[src/rtl/eco_stage_pkg.sv]
// Shared widths, FSM states and core pin mapping for the ECO vector issue/capture stage.
package eco_stage_pkg;

    localparam int VEC_IN_W  = 11;
    localparam int VEC_OUT_W = 6;

    typedef enum logic [1:0] {
        IDLE  = 2'd0,
        DRIVE = 2'd1,
        HOLD  = 2'd2
    } state_t;

    // Core input gi sits on in_vec/core_in bit i.
    localparam int G0_IDX  = 0;
    localparam int G1_IDX  = 1;
    localparam int G2_IDX  = 2;
    localparam int G3_IDX  = 3;
    localparam int G4_IDX  = 4;
    localparam int G5_IDX  = 5;
    localparam int G6_IDX  = 6;
    localparam int G7_IDX  = 7;
    localparam int G8_IDX  = 8;
    localparam int G9_IDX  = 9;
    localparam int G10_IDX = 10;

    // Core outputs g11..g16 sit on core_out/out_vec bits 0..5.
    localparam int G11_IDX = 0;
    localparam int G12_IDX = 1;
    localparam int G13_IDX = 2;
    localparam int G14_IDX = 3;
    localparam int G15_IDX = 4;
    localparam int G16_IDX = 5;

endpackage

[src/rtl/eco_vec_fifo.sv]
// DEPTH x 11 synchronous vector FIFO with registered count; a pushed entry is
// visible at rdata only from the cycle after the push.
module eco_vec_fifo
    import eco_stage_pkg::*;
#(
    parameter int DEPTH = 4
) (
    input  logic                    clk,
    input  logic                    rst,
    input  logic                    push,
    input  logic                    pop,
    input  logic [VEC_IN_W-1:0]     wdata,
    output logic [VEC_IN_W-1:0]     rdata,
    output logic [$clog2(DEPTH):0]  count,
    output logic                    full,
    output logic                    empty
);

    localparam int AW = $clog2(DEPTH);
    localparam logic [AW:0] FULL_CNT = (AW+1)'(DEPTH);

    logic [VEC_IN_W-1:0] mem [DEPTH];
    logic [AW-1:0]       wr_ptr;
    logic [AW-1:0]       rd_ptr;

    // NOTE: the storage array is deliberately not reset; pointers and count
    // alone decide which entries are live, so stale contents are never read.
    always_ff @(posedge clk) begin
        if (push) begin
            mem[wr_ptr] <= wdata;
        end
    end

    // NOTE: sequential state uses non-blocking assignments so every register
    // samples pre-edge values, independent of statement order.
    always_ff @(posedge clk or posedge rst) begin
        if (rst) begin
            wr_ptr <= '0;
            rd_ptr <= '0;
            count  <= '0;
        end else begin
            if (push) wr_ptr <= wr_ptr + 1'b1;
            if (pop)  rd_ptr <= rd_ptr + 1'b1;
            case ({push, pop})
                2'b10:   count <= count + 1'b1;
                2'b01:   count <= count - 1'b1;
                default: count <= count;
            endcase
        end
    end

    assign rdata = mem[rd_ptr];
    assign full  = (count == FULL_CNT);
    assign empty = (count == '0);

endmodule

[src/rtl/eco_vec_stage.sv]
// Issue/capture stage around the combinational ECO core: queues vectors, drives
// core_in, waits SETTLE cycles, registers core_out and hands it downstream.
module eco_vec_stage
    import eco_stage_pkg::*;
#(
    parameter int DEPTH  = 4,
    parameter int SETTLE = 1,
    parameter int CNT_W  = 16
) (
    input  logic                  clk,
    input  logic                  rst,
    input  logic                  in_valid,
    output logic                  in_ready,
    input  logic [VEC_IN_W-1:0]   in_vec,
    output logic [VEC_IN_W-1:0]   core_in,
    input  logic [VEC_OUT_W-1:0]  core_out,
    output logic                  out_valid,
    input  logic                  out_ready,
    output logic [VEC_OUT_W-1:0]  out_vec,
    output logic [CNT_W-1:0]      issued_cnt,
    output logic                  busy
);

    localparam logic [3:0] SETTLE_LOAD = 4'(SETTLE - 1);

    state_t                  state;
    state_t                  state_nxt;
    logic [3:0]              settle_cnt;
    logic                    issue;
    logic                    capture;
    logic                    release_out;
    logic                    fifo_push;
    logic [VEC_IN_W-1:0]     fifo_rdata;
    logic [$clog2(DEPTH):0]  fifo_count;
    logic                    fifo_full;
    logic                    fifo_empty;

    assign in_ready  = !fifo_full;
    assign fifo_push = in_valid && in_ready;

    eco_vec_fifo #(
        .DEPTH (DEPTH)
    ) u_fifo (
        .clk   (clk),
        .rst   (rst),
        .push  (fifo_push),
        .pop   (issue),
        .wdata (in_vec),
        .rdata (fifo_rdata),
        .count (fifo_count),
        .full  (fifo_full),
        .empty (fifo_empty)
    );

    always_ff @(posedge clk or posedge rst) begin
        if (rst) state <= IDLE;
        else     state <= state_nxt;
    end

    // NOTE: every output of this block gets a default first, so no path can
    // leave a signal unassigned and infer a latch.
    always_comb begin
        state_nxt   = state;
        issue       = 1'b0;
        capture     = 1'b0;
        release_out = 1'b0;
        case (state)
            IDLE: begin
                if (!fifo_empty) begin
                    issue     = 1'b1;
                    state_nxt = DRIVE;
                end
            end
            DRIVE: begin
                if (settle_cnt == 4'd0) begin
                    capture   = 1'b1;
                    state_nxt = HOLD;
                end
            end
            HOLD: begin
                // Accepted result with more work queued reissues on the same edge.
                if (out_ready) begin
                    release_out = 1'b1;
                    if (!fifo_empty) begin
                        issue     = 1'b1;
                        state_nxt = DRIVE;
                    end else begin
                        state_nxt = IDLE;
                    end
                end
            end
            default: state_nxt = IDLE;
        endcase
    end

    always_ff @(posedge clk or posedge rst) begin
        if (rst) begin
            core_in    <= '0;
            settle_cnt <= '0;
            out_valid  <= 1'b0;
            out_vec    <= '0;
            issued_cnt <= '0;
        end else begin
            if (issue) begin
                core_in    <= fifo_rdata;
                settle_cnt <= SETTLE_LOAD;
                if (issued_cnt != '1) issued_cnt <= issued_cnt + 1'b1;
            end else if (state == DRIVE && settle_cnt != 4'd0) begin
                settle_cnt <= settle_cnt - 1'b1;
            end

            if (capture) begin
                out_vec   <= core_out;
                out_valid <= 1'b1;
            end else if (release_out) begin
                out_valid <= 1'b0;
            end
        end
    end

    assign busy = (state != IDLE) || (fifo_count != '0);

endmodule
[config.mk]
export PLATFORM = asap7
export DESIGN_NAME = eco_vec_stage
export DESIGN_NICKNAME = d
export VERILOG_FILES = /design/src/rtl/eco_stage_pkg.sv /design/src/rtl/eco_vec_fifo.sv /design/src/rtl/eco_vec_stage.sv
export SDC_FILE = /design/constraint.sdc
export NUM_CORES = 1
export LEC_CHECK = 0
export BUFFER_PORTS_ARGS = -buffer_cell BUFx2_ASAP7_75t_R
export CAP_MARGIN = 20
export CORE_ASPECT_RATIO = 1.4
export CORE_UTILIZATION = 50
export CORNER = TC
export CTS_CLUSTER_DIAMETER = 30
export DETAILED_ROUTE_END_ITERATION = 12
export PLACE_DENSITY = 0.72
export SETUP_SLACK_MARGIN = 15.0
export SLEW_MARGIN = 20
export SYNTH_ARGS = -nofsm -noshare
export SYNTH_HDL_FRONTEND = slang
export SYNTH_SLANG_ARGS = --single-unit
export TNS_END_PERCENT = 5
[constraint.sdc]
# times in ps, capacitances in fF
create_clock -name clk -period 580 [get_ports clk]
set_input_delay 29 -clock clk [delete_from_list [all_inputs] [get_ports clk]]
set_output_delay 29 -clock clk [all_outputs]
set_load 2 [all_outputs]
==> results.yml <==
min_path:
  hold_path.class: "in -> reg"
floorplan:
  rows: 47
  die_area_um2: 168
  ios: 57
  initial_core_util_pct: 51.3
  fp.dieH_um: 14.9
  fp.dieW_um: 11.2
  coreArea_um2: 116
routing:
  drc: 0
  viasPerCell: 6.01
  first_iter_violations: 111
  drt_wl_total_um: 1020
  firstDrtPassIters: 4
  wl_per_cell_um: 1.61
  vias: 3796
  detail-route-antenna-nets: 0
finish:
  antenna_cells: 0
  fin_nets: 554
  final_common_cell: "BUFx2"
  final_cell_mix: "BUFx2 (81), INVx1 (52), NOR2x1 (49)"
  final_core_util_pct: 60.7
  drive_gt1_share_pct: 29.7
  area_delta_synth_final_pct: 18.2
global_route:
  overflow: 0
  grt_pass1_wl_um: 1670
  grt_usage_pct: 7.67
  grt_pass1_vias: 3754
  grt_max_degree: 48
sta:
  slew-limit-headroom_pct: 32.9
  period_share_pct: 58.8
  setup_viol: 0
  max_slew.worst_pin.slew_ps: 215
  min_period_ps: 341
  tns_ps: 0
  rsz0062_at_grt: "false"
  fmax_mhz: 2930
  drv_slew: 0
  finalClockSkew_ps: 4.81
  hold_violations: 0
power_and_ir_drop:
  p_switching_w: 0.000337
  power_w: 0.000929
  vdd_drop_max_v: 0.00360
  p_comb_share_pct: 45.5
  power.share.switching_pct: 36.3
  p_int_w: 0.000592
  powerDensity_mw_per_mm2: 13100
  seqPwrFrac_pct: 43.0
  pwr-share-clk_pct: 11.5
  p_leak_nw: 48.5
cts:
  cts_tree: "built"
  hold_buffers: 19
  clock_latency_ps: 65
  post_cts_resized: 0
  clk_pin_slew_worst_paths_ps: 25
  clockRootBuffer: "BUFx4"
  cts_made_buffers: 9
  cts_sinks: 91
  post-cts-setup-buffers: 0
  clk_path_buf_depth: 2
  ctsHtreeMaxLevel: 3
outcome:
  status: "complete, no violations"
synth:
  synthCells: 415
  synth_area_per_cell_um2: 0.144
  syn_area_um2: 59.8
  yosysWarnings: 1
  synth.distinct_cells: 29
  ys_seq_area_share_pct: 51.3
  synth_seq_cells: 91
setup_path:
  rrSetupSlack_ps: 239
  worst_setup_path_end_kind: "flop"
  arrival_ps: 401
  worstPathMaxFanout: 22
  cp-startpoint: "u_fifo.rd_ptr[1]"
  slowest_stage: "INVx1"
  cp-start-kind: "flop"
  cp_cell_sequence: "BUFx3 > INVx1 > OA211x2 > OR3x1 > OA21x2"
  worstPathRequired_ps: 639
  rr_worst_depth: 5
  r2r_end: "core_in[3]"
  crit_end: "core_in[3]"
  worstSetupPathType: "reg -> reg"
  cp_slowest_stage_delay_ps: 95
  reg2reg_from: "u_fifo.rd_ptr[1]"
run:
  max_cap_violations: 0
placement:
  dpl.hpwl_um: 709
  port_buffers: 56
  gp_congestion: 0.521
[per-layer routing]
metal	routed length (µm)	track usage (%)	up-vias
M1	-	-	1541
M2	379	15.7	2075
M3	533	16.4	147
M4	71	2.36	33
M5	33	2.78	0
M6	0	0	0
M7	0	0	-
[metrics by stage]
| step | hold slack, ps | area, µm² | setup WS, ps | std cells |
|---|---|---|---|---|
| after CTS | 0.0710 | 70.4 | 241 | 628 |
| final | 3.17 | 70.7 | 239 | 632 |
| after floorplan | 37.2 | 61.8 | 300 | 461 |
| after global routing | -0.254 | 70.7 | 226 | 632 |
| after detailed placement | 56.7 | 67.3 | 241 | 593 |
| after global placement | 56.5 | 67.3 | 247 | 593 |
[state kept, by name (all words and copies together) (netlist names)]
name	flops
u_fifo.wr_ptr	2
state	2
issued_cnt	16
u_fifo.rd_ptr	2
u_fifo.count	3
settle_cnt	4
core_in	11
u_fifo.mem	44
out_vec	6
out_valid	1
[power by group through the flow]
stage | Clock, W | Combinational, W | Sequential [W]
after floorplan | 0 | 0.000371 | 0.000395
after global placement | 0 | 0.000416 | 0.000407
after detailed placement | 0 | 0.000421 | 0.000408
after CTS | 0.000108 | 0.000425 | 0.000401
after global routing | 0.000113 | 0.000446 | 0.000406
final | 0.000107 | 0.000423 | 0.000400
[critical path: cells and delay by family (launching register included)]
| kind | cells | cell delay (ps) |
|---|---|---|
| simple gates | 1 | 30 |
| compound gates | 2 | 104 |
| flops | 1 | 57 |
| buf+inv | 2 | 137 |
[how the worst min path moves through the flow]
stage | start | endpoint | slack [ps] | cells after the start
6_report | core_out[4] | out_vec[4] | 3 | 3
5_1_grt | core_out[4] | out_vec[4] | -0.3 | 3
4_1_cts | core_out[1] | out_vec[1] | 0.07 | 3
3_5_place_dp | core_out[0] | out_vec[0] | 57 | 2
3_3_place_gp | core_out[0] | out_vec[0] | 57 | 2
2_1_floorplan | in_vec[8] | u_fifo.mem[1][8] | 37 | 1
[synthesized netlist by cell type]
cell          n  area, µm²
OR4x2         3      0.350
NOR2x1       49       4.29
AND2x2       17       1.49
OAI21x1       3      0.350
XNOR2x1       3      0.525
OR3x1        10      0.875
XNOR2x2      16       2.57
NAND2x1      34       2.97
OR4x1         2      0.204
AO21x1       45       3.94
AND4x2        2      0.233
AND5x1        1      0.117
NOR3x1        1      0.160
DFFASRHQNx1  47       17.8
NAND3x1       1      0.160
OA211x2       5      0.583
AO221x1       9       1.31
BUFx3         3      0.262
OA21x2       15       1.53
DFFHQNx1     44       12.8
OR2x2         4      0.350
OR5x1         4      0.467
BUFx2        16       1.17
AOI21x1      11       1.28
AND3x1        4      0.350
TIEHIx1       1     0.0437
AND4x1       11       1.12
INVx1        53       2.32
OR5x2         1      0.131
[kinds of logic (layout without fill, tap and decap cells)]
family                 Yosys count  count (layout)  synth area share [%]
AO/OA/AOI/OAI                   88              88                  15.0
buffers and inverters           72             149                  6.27
XOR/XNOR                        19              19                  5.17
AND/OR/NAND/NOR                144             144                  22.2
flip-flops                      91              91                  51.3
other                            1              47                0.0732
[area by class of cell]
cell class / instances / area [µm²]
Multi-Input combinational cell: 251 / 25.4
Timing Repair Buffer: 80 / 5.85
Sequential cell: 91 / 30.6
Fill cell: 638 / 45.8
Clock buffer: 15 / 1.62
Clock inverter: 1 / 0.0729
Tap cell: 94 / 2.74
Tie cell: 47 / 2.06
Inverter: 53 / 2.33
Note: power is estimated with default switching activity, not from simulation.
